==> config.mk <==
export PLATFORM = asap7
export DESIGN_NAME = snoop_resp_collector
export DESIGN_NICKNAME = d
export VERILOG_FILES = /design/src/rtl/snoop_resp_collector.sv
export SDC_FILE = /design/constraint.sdc
export NUM_CORES = 1
export LEC_CHECK = 0
export BUFFER_PORTS_ARGS = -buffer_cell BUFx3_ASAP7_75t_R
export CAP_MARGIN = 10
export CORE_AREA = 1.5 1.5 40.9 41.1
export CORNER = WC
export CTS_BUF_LIST = BUFx8_ASAP7_75t_R
export CTS_CLUSTER_SIZE = 12
export DETAILED_ROUTE_END_ITERATION = 6
export DIE_AREA = 0 0 42.4 42.6
export SYNTH_ARGS = -nofsm -noshare
export SYNTH_HDL_FRONTEND = slang
export SYNTH_SLANG_ARGS = --single-unit
==> constraint.sdc <==
# times in ps, capacitances in fF
create_clock -name ACLK -period 1018 [get_ports ACLK]
set_input_delay 152.7 -clock ACLK [delete_from_list [all_inputs] [get_ports ACLK]]
set_output_delay 152.7 -clock ACLK [all_outputs]
set_load 5 [all_outputs]
==> src/rtl/snoop_resp_collector.sv <==
// Merges ACE snoop responses (CR) and snoop data (CD) from all snooped masters into one
// response, buffering the selected master's 4-beat line and streaming it after data_rdy.
module snoop_resp_collector #(
  parameter int DATA_SIZE   = 128,
  parameter int NUM_MASTERS = 8
) (
  input  logic                          ACLK,
  input  logic                          ARESET,
  input  logic                          snoop_start,
  input  logic [NUM_MASTERS-1:0]        snoop_mask,
  input  logic [NUM_MASTERS-1:0]        CRVALID,
  output logic [NUM_MASTERS-1:0]        CRREADY,
  input  logic [5*NUM_MASTERS-1:0]      CRRESP,
  input  logic [NUM_MASTERS-1:0]        CDVALID,
  output logic [NUM_MASTERS-1:0]        CDREADY,
  input  logic [DATA_SIZE*NUM_MASTERS-1:0] CDDATA,
  input  logic [NUM_MASTERS-1:0]        CDLAST,
  output logic [DATA_SIZE-1:0]          cache_line_out,
  output logic [3:0]                    crresp_out,
  output logic                          data_rdy,
  output logic                          no_data,
  output logic                          busy
);

  localparam int IDX_W = (NUM_MASTERS > 1) ? $clog2(NUM_MASTERS) : 1;

  typedef enum logic [2:0] {
    IDLE, CR_COLLECT, CD_COLLECT, ANNOUNCE, STREAM, NODATA
  } state_t;

  // Handshake: a CR/CD transfer for master i happens on a rising edge where VALID[i] and
  // READY[i] are both high; READY is driven only from registered pend bits, never from VALID.
  state_t                            state_q, state_d;
  logic [NUM_MASTERS-1:0]            cr_pend_q, cr_pend_d;
  logic [NUM_MASTERS-1:0]            cd_pend_q, cd_pend_d;
  logic                              shared_q, shared_d;
  logic                              dirty_q, dirty_d;
  logic                              err_q, err_d;
  logic                              sel_valid_q, sel_valid_d;
  logic [IDX_W-1:0]                  sel_idx_q, sel_idx_d;
  logic [1:0]                        beat_cnt_q, beat_cnt_d;
  logic                              full_q, full_d;
  logic [1:0]                        out_cnt_q, out_cnt_d;
  logic [3:0][DATA_SIZE-1:0]         buf_q, buf_d;

  logic [NUM_MASTERS-1:0]            cr_hs, cd_hs, dt_hs;
  logic [IDX_W-1:0]                  low_idx;
  logic [DATA_SIZE-1:0]              sel_data;
  logic [NUM_MASTERS-1:0]            unused_was_unique;

  always_comb begin
    state_d     = state_q;
    cr_pend_d   = cr_pend_q;
    cd_pend_d   = cd_pend_q;
    shared_d    = shared_q;
    dirty_d     = dirty_q;
    err_d       = err_q;
    sel_valid_d = sel_valid_q;
    sel_idx_d   = sel_idx_q;
    beat_cnt_d  = beat_cnt_q;
    full_d      = full_q;
    out_cnt_d   = out_cnt_q;
    buf_d       = buf_q;

    cr_hs    = CRVALID & cr_pend_q;
    cd_hs    = CDVALID & cd_pend_q;
    sel_data = CDDATA[int'(sel_idx_q)*DATA_SIZE +: DATA_SIZE];
    dt_hs    = '0;
    low_idx  = '0;
    for (int i = 0; i < NUM_MASTERS; i++) begin
      unused_was_unique[i] = CRRESP[5*i+4];
      dt_hs[i]             = cr_hs[i] & CRRESP[5*i];
    end
    for (int i = NUM_MASTERS-1; i >= 0; i--) begin
      if (dt_hs[i]) low_idx = IDX_W'(i);
    end

    case (state_q)
      IDLE: begin
        if (snoop_start) begin
          cr_pend_d   = snoop_mask;
          cd_pend_d   = '0;
          shared_d    = 1'b0;
          dirty_d     = 1'b0;
          err_d       = 1'b0;
          sel_valid_d = 1'b0;
          sel_idx_d   = '0;
          beat_cnt_d  = '0;
          full_d      = 1'b0;
          buf_d       = '0;
          state_d     = (|snoop_mask) ? CR_COLLECT : NODATA;
        end
      end
      CR_COLLECT: begin
        for (int i = 0; i < NUM_MASTERS; i++) begin
          if (cr_hs[i]) begin
            cr_pend_d[i] = 1'b0;
            shared_d     = shared_d | CRRESP[5*i+3];
            dirty_d      = dirty_d  | CRRESP[5*i+2];
            err_d        = err_d    | CRRESP[5*i+1];
            if (CRRESP[5*i]) cd_pend_d[i] = 1'b1;
          end
        end
        if (!sel_valid_q && (|dt_hs)) begin
          sel_valid_d = 1'b1;
          sel_idx_d   = low_idx;
        end
        if (cr_pend_d == '0) state_d = (|cd_pend_d) ? CD_COLLECT : NODATA;
      end
      CD_COLLECT: begin
        for (int i = 0; i < NUM_MASTERS; i++) begin
          if (cd_hs[i] && CDLAST[i]) cd_pend_d[i] = 1'b0;
        end
        // Only the selected master fills the line; anything past beat 3 is an error.
        if (cd_hs[sel_idx_q]) begin
          if (full_q) begin
            err_d = 1'b1;
          end else begin
            buf_d[beat_cnt_q] = sel_data;
            beat_cnt_d        = beat_cnt_q + 2'd1;
            if (beat_cnt_q == 2'd3) full_d = 1'b1;
            if (CDLAST[sel_idx_q] && beat_cnt_q != 2'd3) err_d = 1'b1;
          end
        end
        if (cd_pend_d == '0) state_d = ANNOUNCE;
      end
      ANNOUNCE: begin
        out_cnt_d = '0;
        state_d   = STREAM;
      end
      STREAM: begin
        out_cnt_d = out_cnt_q + 2'd1;
        if (out_cnt_q == 2'd3) state_d = IDLE;
      end
      NODATA:  state_d = IDLE;
      default: state_d = IDLE;
    endcase
  end

  always_ff @(posedge ACLK) begin
    if (ARESET) begin
      state_q     <= IDLE;
      cr_pend_q   <= '0;
      cd_pend_q   <= '0;
      shared_q    <= 1'b0;
      dirty_q     <= 1'b0;
      err_q       <= 1'b0;
      sel_valid_q <= 1'b0;
      sel_idx_q   <= '0;
      beat_cnt_q  <= '0;
      full_q      <= 1'b0;
      out_cnt_q   <= '0;
      buf_q       <= '0;
    end else begin
      state_q     <= state_d;
      cr_pend_q   <= cr_pend_d;
      cd_pend_q   <= cd_pend_d;
      shared_q    <= shared_d;
      dirty_q     <= dirty_d;
      err_q       <= err_d;
      sel_valid_q <= sel_valid_d;
      sel_idx_q   <= sel_idx_d;
      beat_cnt_q  <= beat_cnt_d;
      full_q      <= full_d;
      out_cnt_q   <= out_cnt_d;
      buf_q       <= buf_d;
    end
  end

  assign CRREADY        = (state_q == CR_COLLECT) ? cr_pend_q : '0;
  assign CDREADY        = (state_q == CD_COLLECT) ? cd_pend_q : '0;
  assign cache_line_out = (state_q == STREAM) ? buf_q[out_cnt_q] : '0;
  assign crresp_out     = {shared_q, dirty_q, err_q, 1'b0};
  assign data_rdy       = (state_q == ANNOUNCE);
  assign no_data        = (state_q == NODATA);
  assign busy           = (state_q != IDLE);

endmodule

==> impl_results.rst, run 1 <==
.. list-table::
   :header-rows: 1

   * - Metric
     - Value
   * - Outcome
     - finished clean
   * - Synth warn
     - 1
   * - Final critical delay including setup and external delays
     - 906 ps
   * - Pin count of the biggest net entering global routing
     - 97
   * - Arithmetic-cell share of the synthesized area counting full adders, half adders and majority gates
     - 0
   * - Number of nets in the final layout
     - 6544
   * - Clock buffers created by TritonCTS
     - 71
   * - Area share of the largest cell type after synthesis
     - 0.294
   * - FF-to-FF End
     - buf_q[468]
   * - Syn Std Cell Area
     - 539 um^2
   * - WP data required
     - 865 ps
   * - DR pass1 iterations
     - 4
   * - Largest buffer count on any clock path
     - 3
   * - I/O Buffers
     - 1240
   * - Ys async rst share
     - 0
   * - P&R area growth vs syn
     - 18.3%
   * - Worst endpoint data arrival time
     - 753 ps
   * - R2R cell count
     - 6
   * - Count of clock tree sinks
     - 543
   * - Clock-pin slew on the worst setup and hold paths
     - 22 ps
   * - Leading post-synthesis cells by cell area
     - DFFHQNx1, OA211x2, OAI22x1
   * - Share of power burned in the clock network
     - 0.192
   * - Power density over cell area
     - 3240 nW/um^2
   * - Max IR drop VDD
     - 1.27 mV
   * - Final-report max-slew violation count
     - 0
   * - Critical Path Sink Type
     - output port
   * - Critical path origin
     - out_cnt_q[0]
   * - Part of the total power dissipated in combinational logic
     - 0.553
   * - Unique masters post-synth
     - 36
   * - Buffers inserted during post-CTS setup optimization
     - 0
   * - Synthesized-area fraction occupied by xor and xnor cells
     - 0
   * - Area fraction in compound gates after synthesis
     - 0.392
   * - Library cell occupying the most area in the post-synthesis netlist
     - DFFHQNx1
   * - Area of the placeable core
     - 1550 um^2
   * - Highest net fanout along the worst path
     - 87
   * - Hold violation count in the final report
     - 0
   * - Setup repair after global routing missed its margin
     - false
   * - Number of setup violations in the final report
     - 0
   * - Placed Instance Area
     - 621 um^2
   * - Via Count
     - 47777
   * - Global-route wire length before repair
     - 28000 um
   * - Setup WS post-layout
     - 112 ps
   * - Share of the clock period used by the worst path after layout
     - 0.890
   * - Maximum achievable frequency
     - 1.10 GHz
   * - Final cell area excluding filler cells
     - 637 um^2
   * - Cell count after synthesis
     - 4614
   * - Post-Route WL
     - 20300 um
   * - WL per Instance
     - 3.47 um
   * - Residual overflow from global routing
     - 0
   * - Net switching power figure
     - 814 uW
   * - Path category of the worst min-delay check
     - in2reg
   * - Max-Cap Viols
     - 0
   * - Utilization after layout
     - 0.411
   * - Post-route antenna net violation count
     - 0
   * - Net Sw Frac
     - 0.394
   * - Share of synthesized area occupied by flip-flops and latches
     - 0.294
   * - Placer congestion estimate
     - 0.650
   * - Starting density of the core
     - 0.347
   * - Remaining DRCs
     - 0
   * - Antenna Diode Count
     - 0
   * - Vertical extent of the die
     - 42.6 um
   * - Hold buffer count at cts
     - 0
   * - Reg2reg setup slack
     - 227 ps
   * - Leakage
     - 8680 nW
   * - Setup WS pre-CTS
     - 232 ps
   * - Skew-Pair Late Insertion Delay
     - 134 ps
   * - Internal cell power
     - 1.24 mW
   * - Final setup skew
     - 12.5 ps
   * - Most instantiated flip-flop cell in the synthesis netlist
     - DFFHQNx1
   * - FP Rows
     - 146
   * - Die Outline Area
     - 1810 um^2
   * - Startpoint of the worst-slack reg-to-reg timing path
     - sel_idx_q[1]
   * - Number of cells upsized or downsized after cts
     - 0
   * - Syn_nets
     - 5713
   * - Root Driver
     - BUFx8
   * - TritonCTS clock tree
     - built
   * - Total Routing Usage GR
     - 0.128
   * - Pin slew with the least headroom to its limit
     - 317 ps
   * - Average cell area after synthesis
     - 0.117 um^2
   * - Main combinational cell family by area after synthesis
     - compound AO/OA/AOI/OAI gates
   * - Aggregate negative setup slack
     - 0 ps
   * - Crit Path Class
     - reg2out
   * - Setup crit start kind
     - flip-flop
   * - Top Ports
     - 1250
   * - Number of H-tree levels
     - 3
   * - Initial detailed-routing violation count
     - 1266
   * - Vias in the first global route
     - 42023
   * - Die X-Extent
     - 42.4 um
   * - Post-synthesis simple-gate area fraction
     - 0.174
   * - End point of the critical path
     - cache_line_out[102]
   * - Fraction of final layout cells with drive strength greater than 1
     - 0.488
   * - Sequential Power Share
     - 0.255
   * - Flops & latches, synth
     - 543
   * - Relative max-transition margin
     - 0.00789
   * - DPL Wire Length
     - 15500 um
   * - Overall power after layout
     - 2.07 mW
   * - Via-per-instance ratio
     - 8.16
## worst min-delay path by stage
stage	from	to	slack, ps	cells after the start
2_1_floorplan	buf_q[130]	buf_q[130]	75	1
3_3_place_gp	buf_q[203]	buf_q[203]	76	1
3_5_place_dp	buf_q[145]	buf_q[145]	77	1
4_1_cts	snoop_mask[1]	cr_pend_q[1]	35	3
5_1_grt	snoop_mask[1]	cr_pend_q[1]	35	3
6_report	snoop_mask[1]	cr_pend_q[1]	51	3
## cell type report
type	instances	area (um^2)
Fill cell	8098	915
Multi-Input combinational cell	2838	305
Sequential cell	543	158
Timing Repair Buffer	1340	119
Inverter	650	28.6
Clock buffer	79	13.8
Tap cell	366	10.7
Clock inverter	38	2.13
Tie cell	1	0.0437
## state kept, by name (all words and copies together) (netlist names)
register	flops
cr_pend_q	8
beat_cnt_q	2
buf_q	512
state_q	3
cd_pend_q	8
full_q	1
dirty_q	1
shared_q	1
out_cnt_q	2
err_q	1
sel_valid_q	1
sel_idx_q	3
## worst max-delay path, stage by stage (launching register included)
cell and delay [ps]:
DFFHQNx3 149, BUFx3 90, BUFx6f 93, OA211x2 118
OA21x2 43, BUFx3 40
## synth_stat cells, types with 9 or more instances
| master | count |
|---|---|
| OR2x2 | 147 |
| BUFx6f | 15 |
| BUFx2 | 356 |
| AO21x1 | 176 |
| AO32x1 | 140 |
| OR4x1 | 9 |
| BUFx4f | 17 |
| INVx1 | 650 |
| OA211x2 | 640 |
| AOI21x1 | 130 |
| OAI22x1 | 391 |
| NAND2x1 | 531 |
| OA21x2 | 264 |
| NOR2x1 | 30 |
| OR3x1 | 133 |
| DFFHQNx1 | 543 |
| BUFx3 | 193 |
| AND3x1 | 13 |
| AND2x2 | 170 |
| OAI21x1 | 11 |
| AOI22x1 | 9 |
| AND4x1 | 12 |
## layer usage
metal | part of all wire | routed length, um | GRT usage
M7 | 0 | 0 | 0
M6 | 0 | 0 | 0
M5 | 0.080 | 1620 | 0.0596
M4 | 0.13 | 2610 | 0.0616
M3 | 0.44 | 8860 | 0.236
M2 | 0.36 | 7220 | 0.275
## cells by family after synthesis
logic type / after synthesis
AO/OA/AOI/OAI: 1780
buffers and inverters: 1232
flip-flops: 543
other: 1
AND/OR/NAND/NOR: 1058
## cells in the final DEF (no fill, tap or decap), drive strengths merged
cell,count
NOR2,30
NAND3,5
AO31,3
DFFHQN,543
OAI21,11
OR2,147
AND2,170
OA21,264
AOI22,9
AOI21,130
OR5,2
AOI211,3
NAND2,533
OR3,133
OA31,1
AO33,5
OA22,3
TIELO,1
OA211,640
INV,688
AO22,1
AO21,176
AO32,140
OAI22,391
OR4,12
BUF,1419
AND4,12
AND3,14
AO221,3
## through the flow
| stage | std cells | hold slack (ps) |
|---|---|---|
| 2_1_floorplan | 4614 | 74.7 |
| 3_3_place_gp | 5737 | 76.4 |
| 3_5_place_dp | 5737 | 77.2 |
| 4_1_cts | 5854 | 35.1 |
| 5_1_grt | 5855 | 34.6 |
| 6_report | 5855 | 51.4 |
## power by group through the flow
| stage | Sequential (mW) | Clock [mW] | Combinational (mW) |
|---|---|---|---|
| floorplan | 0.538 | 0 | 0.949 |
| global placement | 0.544 | 0 | 1.13 |
| detailed placement | 0.544 | 0 | 1.13 |
| CTS | 0.527 | 0.400 | 1.14 |
| global route | 0.528 | 0.419 | 1.19 |
| finish | 0.527 | 0.397 | 1.14 |
Power figures use the tool's default switching activity.
==> inputs of run 2 (changes only) <==
--- a/config.mk
+++ b/config.mk
@@ -7,12 +7,15 @@
 export LEC_CHECK = 0
 export BUFFER_PORTS_ARGS = -buffer_cell BUFx3_ASAP7_75t_R
 export CAP_MARGIN = 10
-export CORE_AREA = 1.5 1.5 40.9 41.1
+export CELL_PAD_IN_SITES_DETAIL_PLACEMENT = 1
+export CELL_PAD_IN_SITES_GLOBAL_PLACEMENT = 1
+export CORE_AREA = 1.2 1.2 41.9 42.1
 export CORNER = WC
 export CTS_BUF_LIST = BUFx8_ASAP7_75t_R
 export CTS_CLUSTER_SIZE = 12
 export DETAILED_ROUTE_END_ITERATION = 6
-export DIE_AREA = 0 0 42.4 42.6
+export DIE_AREA = 0 0 43.1 43.3
+export PLACE_DENSITY_LB_ADDON = 0.1
 export SYNTH_ARGS = -nofsm -noshare
 export SYNTH_HDL_FRONTEND = slang
 export SYNTH_SLANG_ARGS = --single-unit
==> impl_results.rst, run 2 (synthesized netlist as in run 1, its figures left out) <==
.. list-table::
   :header-rows: 1

   * - Metric
     - Value
   * - Initial detailed-routing violation count
     - 1077 (-15%)
   * - Utilization after layout
     - 0.389 (-0.0215)
   * - Aggregate negative setup slack
     - 0 ps (unchanged)
   * - Placer congestion estimate
     - 0.626 (-3.7%)
   * - Setup WS post-layout
     - 104 ps (-8.81 ps)
   * - Vias in the first global route
     - 43096 (+2.6%)
   * - Setup crit start kind
     - flip-flop
   * - Share of the clock period used by the worst path after layout
     - 0.898 (+0.00866)
   * - Count of clock tree sinks
     - 543 (unchanged)
   * - Crit Path Class
     - reg2out
   * - Final cell area excluding filler cells
     - 640 um^2 (+0.44%)
   * - Post-Route WL
     - 22300 um (+10%)
   * - FILL cells
     - 10570 (+31%)
   * - Number of H-tree levels
     - 3 (unchanged)
   * - Area of the placeable core
     - 1640 um^2 (+6.0%)
   * - TritonCTS clock tree
     - built
   * - Max reg flops
     - 512 (unchanged)
   * - Total Routing Usage GR
     - 0.137 (+0.00883)
   * - Highest net fanout along the worst path
     - 55 (-37%)
   * - Remaining DRCs
     - 0 (unchanged)
   * - Root Driver
     - BUFx8
   * - Maximum achievable frequency
     - 1.09 GHz (-0.96%)
   * - Max-Cap Viols
     - 0 (unchanged)
   * - Die Outline Area
     - 1870 um^2 (+3.3%)
   * - Overall power after layout
     - 2.12 mW (+2.8%)
   * - Internal cell power
     - 1.28 mW (+2.9%)
   * - Hold violation count in the final report
     - 0 (unchanged)
   * - Outcome
     - finished clean
   * - Buffers inserted during post-CTS setup optimization
     - 0 (unchanged)
   * - Critical Path Sink Type
     - output port
   * - Hold buffer count at cts
     - 0 (unchanged)
   * - Pin slew with the least headroom to its limit
     - 318 ps (+0.110 ps)
   * - Sequential Power Share
     - 0.251 (-0.004)
   * - Skew-Pair Late Insertion Delay
     - 140 ps (+5 ps)
   * - Pin count of the biggest net entering global routing
     - 107 (+10%)
   * - Number of setup violations in the final report
     - 0 (unchanged)
   * - Final Non-Filler Cells
     - 5879 (+0.41%)
   * - Most frequent cells in the layout
     - BUFx3, INVx1, OA211x2, DFFHQNx1, NAND2x1
   * - Largest regs
     - buf_q: 512 flops, cd_pend_q: 8 flops, cr_pend_q: 8 flops
   * - DPL Wire Length
     - 16900 um (+8.9%)
   * - Path category of the worst min-delay check
     - in2reg
   * - P&R area growth vs syn
     - 18.8%
   * - I/O Buffers
     - 1240 (unchanged)
   * - Via Count
     - 47925 (+0.31%)
   * - Final critical delay including setup and external delays
     - 914 ps (+8.81 ps)
   * - Most frequent standard cell in the layout excluding fill and tap cells
     - BUFx3
   * - Max IR drop VDD
     - 1.10 mV (-14%)
   * - Number of cells upsized or downsized after cts
     - 0 (unchanged)
   * - Net Sw Frac
     - 0.394 (about the same)
   * - Final setup skew
     - 12.3 ps (-0.132 ps)
   * - Share of power burned in the clock network
     - 0.208 (+0.016)
   * - Final-report max-slew violation count
     - 0 (unchanged)
   * - WP data required
     - 865 ps (about the same)
   * - Placed cell count
     - 5749 (+0.21%)
   * - Relative max-transition margin
     - 0.00755 (-0.000343)
   * - Setup repair after global routing missed its margin
     - false
   * - FP Rows
     - 150 (+2.7%)
   * - DR pass1 iterations
     - 4 (unchanged)
   * - Global-route wire length before repair
     - 30300 um (+8.3%)
   * - Via-per-instance ratio
     - 8.15 (about the same)
   * - Net switching power figure
     - 836 uW (+2.7%)
   * - Top Ports
     - 1250 (unchanged)
   * - Fin Hold WS
     - 48.2 ps (-3.12 ps)
   * - Part of the total power dissipated in combinational logic
     - 0.542 (-0.011)
   * - WL per Instance
     - 3.80 um (+9.6%)
   * - Clock buffers created by TritonCTS
     - 75 (+5.6%)
   * - Setup WS pre-CTS
     - 239 ps (+6.98 ps)
   * - Clock-pin slew on the worst setup and hold paths
     - 24 ps (about the same)
   * - Vertical extent of the die
     - 43.3 um (+1.6%)
   * - Residual overflow from global routing
     - 0 (unchanged)
   * - Largest Register
     - buf_q
   * - Leakage
     - 8730 nW (+0.56%)
   * - Post-route antenna net violation count
     - 0 (unchanged)
   * - Die X-Extent
     - 43.1 um (+1.7%)
   * - Placed Instance Area
     - 622 um^2 (+0.11%)
   * - Power density over cell area
     - 3320 nW/um^2 (+2.4%)
   * - Worst endpoint data arrival time
     - 762 ps (+9 ps)
   * - Starting density of the core
     - 0.328 (-0.0196)
   * - Fraction of final layout cells with drive strength greater than 1
     - 0.490 (+0.00203)
   * - Largest buffer count on any clock path
     - 3 (unchanged)
   * - Number of nets in the final layout
     - 6549 (+0.076%)
   * - Antenna Diode Count
     - 0 (unchanged)
==> run 2: final timing paths <==
kind	to	slack, ps	cells past startpoint	start
setup / recovery	cache_line_out[18]	104	5	out_cnt_q[1]
hold / removal	cr_pend_q[0]	48	3	snoop_mask[0]
setup reg to reg	buf_q[468]	219	7	sel_idx_q[0]
hold reg to reg	buf_q[197]	77	1	buf_q[197]
==> run 2: final cells by class <==
| type | instances | area (um^2) | area share |
|---|---|---|---|
| inverter | 650 | 28.6 | 0.0447 |
| tie | 1 | 0.0437 | 0.0000683 |
| sequential | 543 | 158 | 0.248 |
| clock buffer | 91 | 15.9 | 0.0249 |
| tap | 376 | 11.0 | 0.0171 |
| clock inverter | 39 | 2.58 | 0.00403 |
| multi-input combinational | 2838 | 305 | 0.476 |
| timing repair buffer | 1341 | 119 | 0.185 |
==> run 2: per-layer routing <==
metal	wire [um]	GRT usage
M7	0	0
M4	2620	0.0701
M2	8470	0.294
M5	1650	0.0595
M6	0	0
M3	9590	0.252
==> run 2: power groups by stage <==
stage	sequential, mW	clock, mW	combinational (mW)
2_1_floorplan	0.538	0	0.949
3_3_place_gp	0.549	0	1.14
3_5_place_dp	0.549	0	1.15
4_1_cts	0.533	0.447	1.15
5_1_grt	0.533	0.465	1.20
6_report	0.532	0.441	1.15
==> run 2: critical path, stage by stage (launching register included) <==
cell	delay, ps
DFFHQNx3	178
INVx3	141
BUFx3	112
OA211x2	61
OA21x2	41
BUFx3	40
==> inputs of run 3 (changes only) <==
--- a/config.mk
+++ b/config.mk
@@ -15,7 +15,8 @@
 export CTS_CLUSTER_SIZE = 12
 export DETAILED_ROUTE_END_ITERATION = 6
 export DIE_AREA = 0 0 43.1 43.3
-export PLACE_DENSITY_LB_ADDON = 0.1
+export PLACE_DENSITY = 0.74
+export SKIP_LAST_GASP = 1
 export SYNTH_ARGS = -nofsm -noshare
 export SYNTH_HDL_FRONTEND = slang
 export SYNTH_SLANG_ARGS = --single-unit
==> impl_results.rst, run 3 (synthesized netlist as in run 1, its figures left out) <==
.. list-table::
   :header-rows: 1

   * - Metric
     - Value
   * - Sequential Power Share
     - 0.256 (+0.005)
   * - M2 WL
     - 7520 um (-11%)
   * - Multi-input gate area
     - 305 um^2 (unchanged)
   * - Most frequent cells in the layout
     - BUFx3, INVx1, OA211x2, DFFHQNx1, NAND2x1
   * - Via Count
     - 47921 (-0.0083%)
   * - Top cell family by delay on the critical path
     - buffers and inverters
   * - FILL cells
     - 10359 (-2.0%)
   * - DR pass1 iterations
     - 4 (unchanged)
   * - Initial detailed-routing violation count
     - 1167 (+8.4%)
   * - Setup repair after global routing missed its margin
     - false
   * - Fraction of final layout cells with drive strength greater than 1
     - 0.490 (-0.000530)
   * - Largest regs
     - buf_q: 512 flops, cd_pend_q: 8 flops, cr_pend_q: 8 flops
   * - Part of the total power dissipated in combinational logic
     - 0.548 (+0.006)
   * - Bufs and invs on worst path
     - 3 (unchanged)
   * - Pin slew with the least headroom to its limit
     - 295 ps (-22.6 ps)
   * - Outcome
     - finished clean
   * - Highest net fanout along the worst path
     - 33 (-40%)
   * - Remaining DRCs
     - 0 (unchanged)
   * - Number of setup violations in the final report
     - 0 (unchanged)
   * - Critical Path Sink Type
     - output port
   * - Setup crit start kind
     - flip-flop
   * - Largest Register
     - buf_q
   * - Vias in the first global route
     - 44280 (+2.7%)
   * - Max IR drop VDD
     - 1.24 mV (+12%)
   * - Leakage
     - 8710 nW (-0.17%)
   * - Total Routing Usage GR
     - 0.126 (-0.0114)
   * - WP data required
     - 865 ps (about the same)
   * - Maximum achievable frequency
     - 1.13 GHz (+3.6%)
   * - Via-per-instance ratio
     - 8.14 (-0.14%)
   * - Pin count of the biggest net entering global routing
     - 86 (-20%)
   * - Hold buffer count at cts
     - 0 (unchanged)
   * - Share of the clock period used by the worst path after layout
     - 0.867 (-0.0312)
   * - Hold-critical path depth
     - 3 (unchanged)
   * - Register area
     - 158 um^2 (unchanged)
   * - Path category of the worst min-delay check
     - in2reg
   * - Post-route antenna net violation count
     - 0 (unchanged)
   * - Number of nets in the final layout
     - 6559 (+0.15%)
   * - Critical Path Slowest Stage Cell
     - DFFHQNx3
   * - Internal cell power
     - 1.26 mW (-1.9%)
   * - R2R cell count
     - 6 (-1)
   * - Fin Hold WS
     - 49.0 ps (+0.797 ps)
   * - Cell breakdown of the critical path
     - INVx3 -> BUFx2 -> OA211x2 -> OA21x2 -> BUFx3
   * - Clock buffers created by TritonCTS
     - 71 (-5.3%)
   * - Die X-Extent
     - 43.1 um (unchanged)
   * - P&R area growth vs syn
     - 18.7%
   * - Vertical extent of the die
     - 43.3 um (unchanged)
   * - Final-report max-slew violation count
     - 0 (unchanged)
   * - FP Rows
     - 150 (unchanged)
   * - Post-Route WL
     - 20500 um (-8.3%)
   * - Utilization after layout
     - 0.389 (-0.000488)
   * - Number of cells upsized or downsized after cts
     - 0 (unchanged)
   * - Top Ports
     - 1250 (unchanged)
   * - Starting density of the core
     - 0.328 (unchanged)
   * - Placer congestion estimate
     - 0.639 (+2.1%)
   * - M3 wire length
     - 8550 um (-11%)
   * - Global-route wire length before repair
     - 28400 um (-6.4%)
   * - Max reg flops
     - 512 (unchanged)
   * - Final setup skew
     - 11.6 ps (-0.775 ps)
   * - Worst endpoint data arrival time
     - 730 ps (-32 ps)
   * - Overall power after layout
     - 2.08 mW (-2.2%)
   * - Area of the placeable core
     - 1640 um^2 (unchanged)
   * - Count of clock tree sinks
     - 543 (unchanged)
   * - Buffers inserted during post-CTS setup optimization
     - 0 (unchanged)
   * - TritonCTS clock tree
     - built
   * - Net Sw Frac
     - 0.392 (-0.00196)
   * - Number of H-tree levels
     - 3 (unchanged)
   * - DPL Wire Length
     - 15600 um (-8.0%)
   * - Most frequent standard cell in the layout excluding fill and tap cells
     - BUFx3
   * - Hold violation count in the final report
     - 0 (unchanged)
   * - Net switching power figure
     - 814 uW (-2.6%)
   * - Residual overflow from global routing
     - 0 (unchanged)
   * - Aggregate negative setup slack
     - 0 ps (unchanged)
   * - Relative max-transition margin
     - 0.0783 (+0.0708)
   * - Final critical delay including setup and external delays
     - 883 ps (-31.8 ps)
   * - WL M4
     - 2770 um (+5.7%)
   * - Root Driver
     - BUFx8
   * - Count of cell instances traversed by the critical path
     - 5 (unchanged)
   * - Largest buffer count on any clock path
     - 3 (unchanged)
   * - Die Outline Area
     - 1870 um^2 (unchanged)
   * - WL per Instance
     - 3.48 um (-8.4%)
   * - Antenna Diode Count
     - 0 (unchanged)
   * - Skew-Pair Late Insertion Delay
     - 135 ps (-4 ps)
   * - Peak per-stage delay on the critical path
     - 178 ps (about the same)
   * - Max-Cap Viols
     - 0 (unchanged)
   * - Clock-pin slew on the worst setup and hold paths
     - 22 ps (-2 ps)
   * - Crit Path Class
     - reg2out
   * - Power density over cell area
     - 3250 nW/um^2 (-2.0%)
   * - Share of power burned in the clock network
     - 0.196 (-0.012)
   * - I/O Buffers
     - 1240 (unchanged)
## run 3: changes by cell type in the layout (fill, tap and decap cells not counted), moves of 2 or more
cell / before / now
BUFx5: 23 / 26
BUFx3: 1258 / 1250
BUFx8: 91 / 83
INVx6: 6 / 3
INVx3: 3 / 5
INVx2: 9 / 5
BUFx2: 39 / 59
INVx1: 667 / 674
## run 3: per-stage QoR
stage	cell area, um^2	setup slack [ps]	instances
2_1_floorplan	539	474	4614
3_3_place_gp	622	252	5763
3_5_place_dp	622	245	5763
4_1_cts	639	110	5887
5_1_grt	639	90.5	5887
6_report	639	135	5887
## run 3: metal layers
layer	up-vias	GRT usage	part of all wire
M5	4	0.0571	0.080
M4	903	0.0653	0.14
M3	3306	0.224	0.42
M2	26021	0.275	0.37
M7	-	0	0
M1	17687	-	-
M6	0	0	0
## run 3: worst paths after layout
path	from	to	slack, ps
min reg2reg	buf_q[152]	buf_q[152]	77
min	snoop_mask[7]	cr_pend_q[7]	49
max reg2reg	sel_idx_q[1]	buf_q[459]	240
max	out_cnt_q[0]	cache_line_out[72]	135
## run 3: power by group through the flow
stage / Sequential, mW / Clock (mW) / Combinational, mW
final: 0.531 / 0.408 / 1.14
after global routing: 0.532 / 0.429 / 1.19
after CTS: 0.532 / 0.412 / 1.14
after detailed placement: 0.548 / 0 / 1.13
after global placement: 0.548 / 0 / 1.12
after floorplan: 0.538 / 0 / 0.949
## run 3: layout make-up
type | instances | area share
clock buffers | 83 | 0.0227
clock inverters | 41 | 0.00344
inverters | 650 | 0.0448
multi-input cells | 2838 | 0.477
flip-flops and latches | 543 | 0.248
well taps | 376 | 0.0172
tie cells | 1 | 0.0000684
repair buffers | 1355 | 0.187
## run 3: worst min-delay path, delay by kind of cell
family,cells,cell delay (ps)
AOI/OAI and AO/OA,1,14
buffers and inverters,1,23
and+or+nand+nor,1,13
